**config.mk**
```make
export PLATFORM = ihp-sg13g2
export DESIGN_NAME = scan_sequencer
export DESIGN_NICKNAME = d
export VERILOG_FILES = /design/src/rtl/scan_sequencer.sv
export SDC_FILE = /design/constraint.sdc
export NUM_CORES = 1
export LEC_CHECK = 0
export BUFFER_PORTS_ARGS = -buffer_cell sg13g2_buf_1
export CORE_MARGIN = 20
export CORE_UTILIZATION = 58
export CTS_CLUSTER_DIAMETER = 80
export DETAILED_ROUTE_END_ITERATION = 8
export PLACE_DENSITY_LB_ADDON = 0.08
export SYNTH_ARGS = -nofsm -noshare
export SYNTH_HDL_FRONTEND = slang
export SYNTH_SLANG_ARGS = --single-unit
export TNS_END_PERCENT = 5
```
**constraint.sdc**
```tcl
create_clock -name Clock -period 2 [get_ports Clock]
set_clock_uncertainty 0.15 [all_clocks]
set_input_delay 0.4 -clock Clock [delete_from_list [all_inputs] [get_ports Clock]]
set_output_delay 0.4 -clock Clock [all_outputs]
set_load 0.01 [all_outputs]
```
**src/rtl/scan_sequencer.sv**
```systemverilog
// scan_sequencer: steps a 3-to-8 decoder select across the enabled channels of a captured mask,
// holding EN high for a dwell period and low for a blanking period on each channel.
module scan_sequencer #(
   parameter int DWELL_W = 8,
   parameter int BLANK_W = 4
) (
   input  logic               Clock,
   input  logic               Reset,
   input  logic               Start,
   input  logic               Stop,
   input  logic               Continuous,
   input  logic [7:0]         Mask,
   input  logic [DWELL_W-1:0] Dwell,
   input  logic [BLANK_W-1:0] Blank,
   output logic [2:0]         W,
   output logic               EN,
   output logic               Busy,
   output logic               Done,
   output logic [7:0]         FrameCount
);
   localparam int CW = DWELL_W > BLANK_W ? DWELL_W : BLANK_W;
   typedef enum logic [1:0] {IDLE, DWELL, BLANK} state_t;
   state_t state_q, state_d;
   logic [2:0] w_q, w_d;
   logic en_q, en_d, done_q, done_d, cont_q, cont_d, adv;
   logic [7:0] fc_q, fc_d, mask_q, mask_d;
   logic [CW-1:0] cnt_q, cnt_d;
   logic [DWELL_W-1:0] dwell_q, dwell_d;
   logic [BLANK_W-1:0] blank_q, blank_d;
   logic [3:0] nxt;
   function automatic logic [2:0] lowest(input logic [7:0] m);
      lowest = 3'd0;
      for (int i = 7; i >= 0; i--) if (m[i]) lowest = 3'(i);
   endfunction
   // {found, index} of the nearest set mask bit above w
   function automatic logic [3:0] next_above(input logic [7:0] m, input logic [2:0] w);
      next_above = 4'd0;
      for (int i = 7; i >= 0; i--) if (m[i] && i > int'(w)) next_above = {1'b1, 3'(i)};
   endfunction
   // counter holds remaining cycles minus one; a zero dwell still gives one EN cycle
   function automatic logic [CW-1:0] dwell_load(input logic [DWELL_W-1:0] d);
      dwell_load = (d == '0) ? '0 : CW'(d - 1'b1);
   endfunction
   always_comb begin
      state_d = state_q;
      w_d     = w_q;
      en_d    = en_q;
      done_d  = 1'b0;
      fc_d    = fc_q;
      cnt_d   = cnt_q;
      mask_d  = mask_q;
      dwell_d = dwell_q;
      blank_d = blank_q;
      cont_d  = cont_q;
      adv     = 1'b0;
      nxt     = next_above(mask_q, w_q);
      if (state_q == IDLE) begin
         if (Start && !Stop && Mask != '0) begin
            mask_d  = Mask;
            dwell_d = Dwell;
            blank_d = Blank;
            cont_d  = Continuous;
            w_d     = lowest(Mask);
            en_d    = 1'b1;
            cnt_d   = dwell_load(Dwell);
            state_d = DWELL;
         end
      end else if (cnt_q != '0) cnt_d = cnt_q - 1'b1;
      else if (state_q == DWELL && blank_q != '0) begin
         state_d = BLANK;
         en_d    = 1'b0;
         cnt_d   = CW'(blank_q - 1'b1);
      end else adv = 1'b1;
      if (adv) begin
         cnt_d = dwell_load(dwell_q);
         if (nxt[3]) begin
            w_d     = nxt[2:0];
            en_d    = 1'b1;
            state_d = DWELL;
         end else begin
            done_d  = 1'b1;
            fc_d    = fc_q + 1'b1;
            w_d     = cont_q ? lowest(mask_q) : w_q;
            en_d    = cont_q;
            state_d = cont_q ? DWELL : IDLE;
         end
      end
      // Stop overrides everything, including a coincident frame end
      if (Stop) begin
         state_d = IDLE;
         w_d     = w_q;
         en_d    = 1'b0;
         done_d  = 1'b0;
         fc_d    = fc_q;
      end
   end
   always_ff @(posedge Clock or posedge Reset) begin
      if (Reset) begin
         state_q <= IDLE;
         w_q     <= '0;
         en_q    <= 1'b0;
         done_q  <= 1'b0;
         fc_q    <= '0;
         cnt_q   <= '0;
         mask_q  <= '0;
         dwell_q <= '0;
         blank_q <= '0;
         cont_q  <= 1'b0;
      end else begin
         state_q <= state_d;
         w_q     <= w_d;
         en_q    <= en_d;
         done_q  <= done_d;
         fc_q    <= fc_d;
         cnt_q   <= cnt_d;
         mask_q  <= mask_d;
         dwell_q <= dwell_d;
         blank_q <= blank_d;
         cont_q  <= cont_d;
      end
   end
   assign W          = w_q;
   assign EN         = en_q;
   assign Busy       = state_q != IDLE;
   assign Done       = done_q;
   assign FrameCount = fc_q;
endmodule

```
---- Word level (Yosys, flattened, before mapping) ----
Cells that the tools add are included.
operators by class
  add/sub/neg operators ................... 5
  magnitude comparators ................... 7
  equality and inequality tests ........... 5
  multiplexer cells ....................... 56
  bitwise gates (word level) .............. 2
  reductions and logical operators ........ 27
operators with widths
  cell                   count
  $mux W3                21
  $mux W8                7
  $mux W4                7
  $sub A8 B1 Y8 const B  3
  $logic_not A8 Y1       2
  $reduce_bool A8 Y1     2
  $mux W1                15
  $gt A3 B3 Y1 const A   4
  $mux W2                6
  $reduce_bool A4 Y1     3
  $logic_and A1 B1 Y1    10
  $add A8 B1 Y8 const B  1
  $gt A2 B3 Y1 const A   2
  $ne A3 B2 Y1 const B   2
  $reduce_and A3 Y1      2
  $reduce_bool A2 Y1     3
  $sub A4 B1 Y5 const B  1
  $ne A4 B3 Y1 const B   1
  $ne A4 B4 Y1 const B   1
  $reduce_and A2 Y1      2
  $reduce_and A4 Y1      1
  $gt A1 B3 Y1 const A   1
  $eq A2 B1 Y1 const B   1
  $logic_not A2 Y1       1
  other kinds (2)        3
storage, ports and cells
  register bits after elaboration ......... 44
  input bits .............................. 25
  output and inout port bits .............. 14

---- Longest topological paths before layout ----
Gate-level depths: netlist (run 1).
  depth after elaboration ................. 12
  gate-level depth with buffers ........... 8
  mapped depth without buffers ............ 6

---- Least setup slack after synthesis (run 1) ----
OpenSTA, ideal clock, no wires.
  path type ............................... reg2reg
  start ................................... register cnt_q[0]
  end ..................................... register fc_q[3], in the netlist FrameCount[3]
  arrival time ............................ 1.421 ns
  required time ........................... 1.727 ns
  slack ................................... 0.306 ns
  cell stages (with the launch flop) ...... 9
  path buffers ............................ 2
  clock period less this slack ............ 1.694 ns
  path through ............................ dfrbpq_1 > or4_1 > buf_4 > nor4_2 > nor2b_1 > and4_1 > buf_4 > nand4_1 > xnor2_1
between the ends
  word-level cells in the longest chain between the ends .. 4
RTL lines
  element                             RTL line  source
  start: declaration                  27        logic [CW-1:0] cnt_q, cnt_d;
  start signal: assignment            115       cnt_q <= cnt_d;
  $reduce_bool A8 Y1                  68        end else if (cnt_q != '0) cnt_d = cnt_q - 1'b1;
  $mux W1                             68
  $mux W1                             57        if (state_q == IDLE) begin
  $reduce_and A3 Y1 (no source line)  -
  end signal: assignment              103       fc_q <= '0;
  end signal: assignment              114       fc_q <= fc_d;
  end: declaration                    26        logic [7:0] fc_q, fc_d, mask_q, mask_d;
No other way between the ends.
A chain may end at the register's enable or synchronous reset.

---- Worst setup path in the final report (run 1) ----
  start ................................... register cnt_q[0]
  end ..................................... register fc_q[7], in the netlist FrameCount[7]
Same word-level chain as after synthesis.

==> results of run 1 <==
## cells by family after synthesis
| group | Yosys count | synth area share (%) |
|---|---|---|
| AOI/OAI and AO/OA | 72 | 15.5 |
| and+or+nand+nor | 110 | 21.6 |
| buffers and inverters | 27 | 3.71 |
| muxes | 22 | 8.50 |
| xor gates and xnor gates | 19 | 5.88 |
| DFF | 43 | 44.9 |
## cell type report
class,count,share of cell area (%)
Clock buffer,9,2.50
Clock inverter,5,0.520
Inverter,20,2.08
Multi-Input combinational cell,223,46.1
Sequential cell,43,40.2
Timing Repair Buffer,58,8.56
## power breakdown
part	internal (W)	switching [W]
registers	0.00133	0.000107
clock network	0.000173	0.000190
logic	0.000204	0.000209
total	0.00171	0.000505
## flip-flops by register name (all words and copies together), names as in the netlist
signal      cells
blank_q         4
cont_q          1
mask_q          8
state_q         2
dwell_q         8
cnt_q           8
FrameCount      8
W               3
Done            1
## path summary, 6_finish.rpt
check	start	to	slack [ns]	cells past startpoint
setup / recovery	cnt_q[0]	FrameCount[7]	0.25	6
hold / removal	FrameCount[7]	FrameCount[7]	0.14	1
setup reg to reg	cnt_q[0]	FrameCount[7]	0.25	6
hold reg to reg	FrameCount[7]	FrameCount[7]	0.14	1
max in group asynchronous	Reset	W[2]	0.88	4
min in group asynchronous	Reset	FrameCount[1]	0.32	2
## per-stage QoR
step	utilization, %	instance area, um^2	hold WS [ns]
2_1_floorplan	-	4690	0.120
3_3_place_gp	65.1	5080	0.119
3_5_place_dp	65.1	5080	0.134
4_1_cts	67.1	5230	0.146
5_1_grt	67.1	5230	0.164
6_report	67.1	5230	0.145
## routing by layer
metal	vias up	wire (um)
Metal1	1209	-
Metal2	1002	4610
Metal3	50	3380
Metal4	0	358
Metal5	-	0
## synth_stat cells (all sizes together)
cell type and n:
dfrbpq 43, o21ai 33, nand2 24, mux2 22
inv 20, a21oi 18, nor2 16, xnor2 14
nor3 13, nor4 10, or2 9, a22oi 8
nor2b 8, a21o 7, buf 7, nand2b 7
a221oi 6, nand3 5, xor2 5, and2 4
or3 4, and4 3, or4 3, nand4 2
and3 1, nand3b 1
==> flow_summary.toml, run 1 <==
[timing]
relSlewSlack_pct = 87.1
fin_tns_setup_ns = 0
setup_slack_ns = 0.255
finalSetupViolCount = 0
drv_slew = 0
max_freq_mhz = 573
worst_slew_pin_slew_ns = 0.324
hold_violations = 0
fin_crit_sh_pct = 87.3
rsz0062_at_grt = "no"
period_minus_slack_ns = 1.75
drv_fanout = 0

[die]
core_area_um2 = 7800
rows = 23
die_x_um = 130
start_util_pct = 60.1
die_area_um2 = 16900
ios = 39
nWellTaps = 0
die_height_um = 130

[critical_path]
cp_slowest_cell = "or4_1"
worst_ep_arrival_time_ns = 1.70
worst-setup-path-type = "flop to flop"
critical_path_buf_inv_count = 0
start_kind = "flop"
worstPathMaxFanout = 8
crit_chain = "or4_1, nor4_2, nor2b_1, and4_1, nand4_1, xnor2_1"
cp_top_family = "simple AND/OR/NAND/NOR gates"
critical_path_required_ns = 1.95
cp-end-kind = "flop"
crit_path_max_incr_delay_ns = 0.32

[global_routing]
grt_max_degree = 9
use_metal3_pct = 10.1
top_usage_layer = "Metal2"
use_metal2_pct = 19.5
grt_pass1_wl_um = 13800
track_usage_pct = 7.08
grt_pass1_vias = 2260
grt_util_metal4_pct = 0
antenna_found_initial = 0
overflow = 0

[clocking]
clk_path_buf_depth = 2
cts.reportedPaths.clkPinSlew_ns = 0.04
clock-sinks = 43
holdBufCountCts = 0
root_buffer = "buf_4"
htree_num_levels = 3
postCtsSetupRepairBufs = 0
insertion_delay_ns = 0.23
numCtsBuffers = 9
cts_resized = 0
tritoncts = "built"

[yosys]
synth_area_um2 = 4690
avgSynthCellArea_um2 = 16.0
synth_seq_cells = 43
synthCells = 293
ys_top_cells_by_area = "dfrbpq_1, mux2_1, o21ai_1, xnor2_1, nand2_1"
syn-num-nets = 318
synth_cell_types = 28
ys_seq_area_share_pct = 44.9
synth.top_cell.area_share_pct = 44.9
yosys.area.top_type = "dfrbpq_1"
yosysWarnings = 1

[layout]
n_fill_cell = 427
multi_input_area_um2 = 2410
layout_common_cells = "buf_1, dfrbpq_1, o21ai_1"
nets = 380
regArea_um2 = 2110
antenna_cells = 0
final_layout_size_suffix_gt1_share_pct = 3.91
fin_cells = 358
final_common_cell = "buf_1"
syn_to_final_growth_pct = 11.5

[flow_run]
maxCapViolCount = 0

[route]
wl_um = 8350
drcViolationCount = 0
routedWlPerCell_um = 23.3
ant_nets = 0
dr.pass1.iters = 4
avgViaCountPerCell = 6.32
drtIter0Drc = 130
vias = 2261

[power_and_ir_drop]
p_per_area_nw_per_um2 = 423
leakage_nw = 179
power_w = 0.00222
ir_drop_v = 0.00281

[place]
place_congestion = 0.506
port_buffers = 38
hpwl_um = 6720
placedCellCount = 344
dpl_worst_slack_ns = 0.151

[outcome]
outcome = "completed"

[worst_hold_path]
hold_class = "flop to flop"
(Power assumes the default switching activity.)
==> run 2, diff against run 1 <==
ABC_AREA = 1   (was default)
PLACE_DENSITY = 0.92   (was default)
PLACE_DENSITY_LB_ADDON = default   (was 0.08)
==> run 2 against run 1 <==
Effect of this change: clock power increased by 2%; critical path depth increased by 4; synthesized area increased by 3.4%; first-iteration DRC count increased by 71%; largest power group unchanged; register-to-register slack got worse by 0.05 ns; critical endpoint is now W[0]; synthesized cell count increased by 25%.
==> flow_summary.toml, run 2 <==
[outcome]
outcome = "completed"

[critical_path]
critical_path_buf_inv_count = 0
reg2reg_slack_ns = 0.21
rr_startpoint = "cnt_q[0]"
cp-end-kind = "flop"
cp_top_family = "simple AND/OR/NAND/NOR gates"
crit_chain = "nor2_2, nand3_1, nor3_2, nand3_1, nor2_2, nand2_1, nand2b_1, o21ai_1, nand2_1, nand2_1"
critical_path_required_ns = 1.96
worst_ep_arrival_time_ns = 1.75
r2r_cells = 10
cp_common_cell = "nand2_1"
start_kind = "flop"
rr_endpoint = "W[0]"
cp-startpoint = "cnt_q[0]"
worst-setup-path-type = "flop to flop"
worstPathMaxFanout = 7
path_depth = 10
crit_path_max_incr_delay_ns = 0.24
cp_slowest_cell = "dfrbpq_1"

[clocking]
clock-sinks = 43
root_buffer = "buf_4"
insertion_delay_ns = 0.23
htree_num_levels = 3
holdBufCountCts = 0
tritoncts = "built"
cts.reportedPaths.clkPinSlew_ns = 0.04
clk_path_buf_depth = 2
postCtsSetupRepairBufs = 0
cts_resized = 0
numCtsBuffers = 9

[power_and_ir_drop]
ir_drop_v = 0.00679
p_per_area_nw_per_um2 = 460
leakage_nw = 183

[route]
wl_metal4_um = 496
wl_um = 9190
drcViolationCount = 0
ant_nets = 0
avgViaCountPerCell = 5.90
metal3_length_um = 3890
drtIter0Drc = 222
wl_metal2_um = 4750
vias = 2544
dr.pass1.iters = 4
routedWlPerCell_um = 21.3

[global_routing]
grt_pass1_wl_um = 14900
use_metal3_pct = 11.3
grt_util_metal4_pct = 0.244
grt_max_degree = 9
use_metal2_pct = 19.7
overflow = 0
antenna_found_initial = 0
track_usage_pct = 7.53
grt_pass1_vias = 2495
top_usage_layer = "Metal2"

[worst_hold_path]
hold_depth = 1
min-delay-start = "FrameCount[2]"
min_to = "FrameCount[2]"
hold_class = "flop to flop"

[yosys]
synth_cell_types = 26
yosys_most_used_dff = "dfrbpq_1"
yosysWarnings = 1
synthCells = 367
syn-num-nets = 392
yosys.area.top_type = "dfrbpq_1"
avgSynthCellArea_um2 = 13.2
synth_area_um2 = 4850
synth.top_cell.area_share_pct = 43.4
ys_top_cells_by_area = "dfrbpq_1, nand2_1, nor2_1, o21ai_1, inv_1"
synth_seq_cells = 43
synth_most_common_cell = "nand2_1"
synthTopCellsByCount = "nand2_1, nor2_1, dfrbpq_1, inv_1, o21ai_1"
ys_seq_area_share_pct = 43.4

[timing]
fin_tns_setup_ns = 0
worst_slew_pin_slew_ns = 0.363
drv_slew = 0
drv_fanout = 0
relSlewSlack_pct = 85.5
fin_crit_sh_pct = 89.7
period_minus_slack_ns = 1.79
rsz0062_at_grt = "no"
hold_violations = 0
max_freq_mhz = 557
finalSetupViolCount = 0

[die]
die_height_um = 131
core_area_um2 = 7930
nWellTaps = 0
rows = 23
die_x_um = 131
ios = 39
start_util_pct = 61.2
die_area_um2 = 17300

[layout]
final_layout_size_suffix_gt1_share_pct = 4.18
final_common_cell = "nand2_1"
final_area_um2 = 5380
syn_to_final_growth_pct = 10.8
n_fill_cell = 407
layout_common_cells = "nand2_1, buf_1, nor2_1"
final_core_utilization_pct = 67.8
antenna_cells = 0
nets = 453

[place]
port_buffers = 38
post_dp_cell_area_um2 = 5220
hpwl_um = 7370
place_congestion = 0.517

[flow_run]
maxCapViolCount = 0
## run 2: cell count changes after synthesis, moves of 8 or more
cell / change
inv_1: +22
mux2_1: -14
nand2_1: +61
nand3_1: +15
nor2_1: +37
nor3_1: -9
nor4_1: -8
or2_1: -9
## run 2: power by group
group | switching, W | internal (W)
Sequential | 0.000117 | 0.00141
Clock | 0.000197 | 0.000173
Combinational | 0.000344 | 0.000230
## run 2: worst max-delay path by stage
stage                 to
2_1_floorplan  mask_q[2]
3_3_place_gp    cnt_q[6]
3_5_place_dp    cnt_q[6]
4_1_cts             W[0]
5_1_grt             W[0]
6_report            W[0]
## run 2: worst register-to-register path, stage by stage (launching register included)
cell and delay (ns):
dfrbpq_1 0.24, nor2_2 0.10, nand3_1 0.15, nor3_2 0.16
nand3_1 0.14, nor2_2 0.18, nand2_1 0.20, nand2b_1 0.11
o21ai_1 0.13, nand2_1 0.06, nand2_1 0.06
## run 2: area by class of cell
type                            instances  area, um^2  share of cell area (%)
Timing Repair Buffer                   59         461                    8.57
Clock inverter                          5        27.2                   0.506
Inverter                               44         243                    4.52
Multi-Input combinational cell        271        2410                    44.8
Sequential cell                        43        2110                    39.2
Clock buffer                            9         131                    2.43
## run 2: through the flow
| stage | worst slack (ns) | hold WS (ns) | power (W) | std cells |
|---|---|---|---|---|
| 6_report | 0.206 | 0.136 | 0.00247 | 431 |
| 5_1_grt | 0.0688 | 0.153 | 0.00260 | 431 |
| 4_1_cts | 0.218 | 0.139 | 0.00247 | 431 |
| 3_5_place_dp | 0.220 | 0.130 | 0.00210 | 417 |
| 3_3_place_gp | 0.269 | 0.125 | 0.00206 | 417 |
| 2_1_floorplan | 0.432 | 0.118 | 0.00193 | 367 |
## run 2: logic make-up (layout without fill, tap and decap cells)
family                    after synthesis  count (layout)  share of synthesized area [%]
and+or+nand+nor                       181             181                           29.2
DFF                                    43              43                           43.4
buffers and inverters                  53             117                           6.92
muxes                                   8               8                           2.99
xor gates and xnor gates               19              19                           5.68
AOI/OAI and AO/OA                      63              63                           11.8
## run 2: metal layers
metal	share of wire [%]	vias to the layer above
Metal5	0.44	-
Metal4	5.4	5
Metal3	42	100
Metal2	52	1103
Metal1	-	1336
==> run 3, diff against run 2 <==
GPL_ROUTABILITY_DRIVEN = 1   (was default)
REMOVE_ABC_BUFFERS = 1   (was default)
==> run 3 against run 2 <==
Effect of this change: die area is the same; first-iteration DRC count shrank 46%; cell area shrank 1.1%; utilization shrank 0.76 points; global-route usage shrank 0.41 points; register-to-register slack is essentially flat; sequential power is essentially flat; critical path type unchanged; critical endpoint is now FrameCount[6]; largest cell class unchanged; largest power group unchanged.
==> flow_summary.toml, run 3 (synthesis results as in run 2) <==
[route]
drcViolationCount = 0
drtIter0Drc = 119
dr.pass1.iters = 4
wl_metal2_um = 4580
metal3_length_um = 3680
wl_metal4_um = 324
vias = 2474
ant_nets = 0
wl_um = 8580
avgViaCountPerCell = 5.79
routedWlPerCell_um = 20.1

[power_and_ir_drop]
leakage_nw = 184
ir_drop_v = 0.00412
p_per_area_nw_per_um2 = 461

[critical_path]
worst-setup-path-type = "flop to flop"
crit_path_end = "FrameCount[6]"
rr_endpoint = "FrameCount[6]"
rr_startpoint = "cnt_q[0]"
r2r_cells = 7
worstPathMaxFanout = 8
worst_ep_arrival_time_ns = 1.74
cp-startpoint = "cnt_q[0]"
cp-end-kind = "flop"
critical_path_required_ns = 1.94
reg2reg_slack_ns = 0.20
start_kind = "flop"

[clocking]
clk_path_buf_depth = 2
insertion_delay_ns = 0.23
tritoncts = "built"
cts_resized = 0
clock-sinks = 43
htree_num_levels = 3
postCtsSetupRepairBufs = 0
root_buffer = "buf_4"
cts.reportedPaths.clkPinSlew_ns = 0.04
numCtsBuffers = 9
holdBufCountCts = 0

[place]
post_dp_cell_area_um2 = 5160
hpwl_um = 6900
port_buffers = 38
place_congestion = 0.499

[timing]
period_minus_slack_ns = 1.80
worst_slew_pin_slew_ns = 0.320
drv_slew = 0
relSlewSlack_pct = 87.3
max_freq_mhz = 554
drv_fanout = 0
fin_crit_sh_pct = 90.2
finalSetupViolCount = 0
fin_tns_setup_ns = 0
hold_violations = 0
rsz0062_at_grt = "no"

[layout]
syn_to_final_growth_pct = 9.61
final_layout_size_suffix_gt1_share_pct = 3.98
antenna_cells = 0
layout_common_cells = "nand2_1, buf_1, nor2_1"
final_area_um2 = 5320
final_common_cell = "nand2_1"
nets = 449

[die]
nWellTaps = 0
start_util_pct = 61.2
die_area_um2 = 17300
core_area_um2 = 7930
rows = 23
die_height_um = 131
die_x_um = 131
ios = 39

[worst_hold_path]
hold_class = "flop to flop"

[outcome]
outcome = "completed"

[global_routing]
overflow = 0
grt_max_degree = 9
grt_pass1_vias = 2485
antenna_found_initial = 0
track_usage_pct = 7.12
grt_pass1_wl_um = 14200

[flow_run]
maxCapViolCount = 0
==> run 3: cell types whose count changed in the layout (fill, tap and decap cells not counted), sizes merged <==
cell,delta
buf,-4
==> run 3: worst min path at each step <==
stage                   from            end  slack, ns  cells past startpoint
2_1_floorplan     dwell_q[3]     dwell_q[3]       0.12                      2
3_3_place_gp   FrameCount[2]  FrameCount[2]       0.13                      1
3_5_place_dp   FrameCount[1]  FrameCount[1]       0.13                      1
4_1_cts        FrameCount[1]  FrameCount[1]       0.14                      1
5_1_grt        FrameCount[1]  FrameCount[1]       0.15                      1
6_report       FrameCount[1]  FrameCount[1]       0.13                      1
==> run 3: metrics by stage <==
stage	cells	hold slack, ns	utilization, %	total power, W	worst slack (ns)
after floorplan	358	0.118	-	0.00193	0.301
after global placement	413	0.125	65.1	0.00205	0.226
after detailed placement	413	0.128	65.1	0.00208	0.147
after CTS	427	0.141	67.1	0.00245	0.219
after global routing	427	0.150	67.1	0.00258	0.0515
final	427	0.134	67.1	0.00245	0.196
==> run 3: power breakdown <==
part,internal [W],switching [W]
clock network,0.000173,0.000201
registers,0.00141,0.000112
logic,0.000223,0.000329
total,0.00181,0.000642
==> run 3: layer usage <==
| metal | vias up | global-route usage [%] | part of all wire (%) |
|---|---|---|---|
| Metal1 | 1325 | - | - |
| Metal2 | 1089 | 18.0 | 53 |
| Metal3 | 60 | 11.1 | 43 |
| Metal4 | 0 | 0.298 | 3.8 |
| Metal5 | - | 0 | 0 |
==> run 3: worst max-delay path: stages, from the launching register on <==
cell and delay [ns]:
dfrbpq_1 0.23, nor2_2 0.09, nand3_1 0.16, nor3_2 0.18, nand3_1 0.16, nor2_2 0.18, nand3b_1 0.33, o21ai_1 0.18
==> run 3: cell type report <==
type                            count  area [um^2]
Clock inverter                      5         27.2
Fill cell                         417         2610
Sequential cell                    43         2110
Clock buffer                        9          131
Inverter                           44          243
Multi-Input combinational cell    271         2410
Timing Repair Buffer               55          401
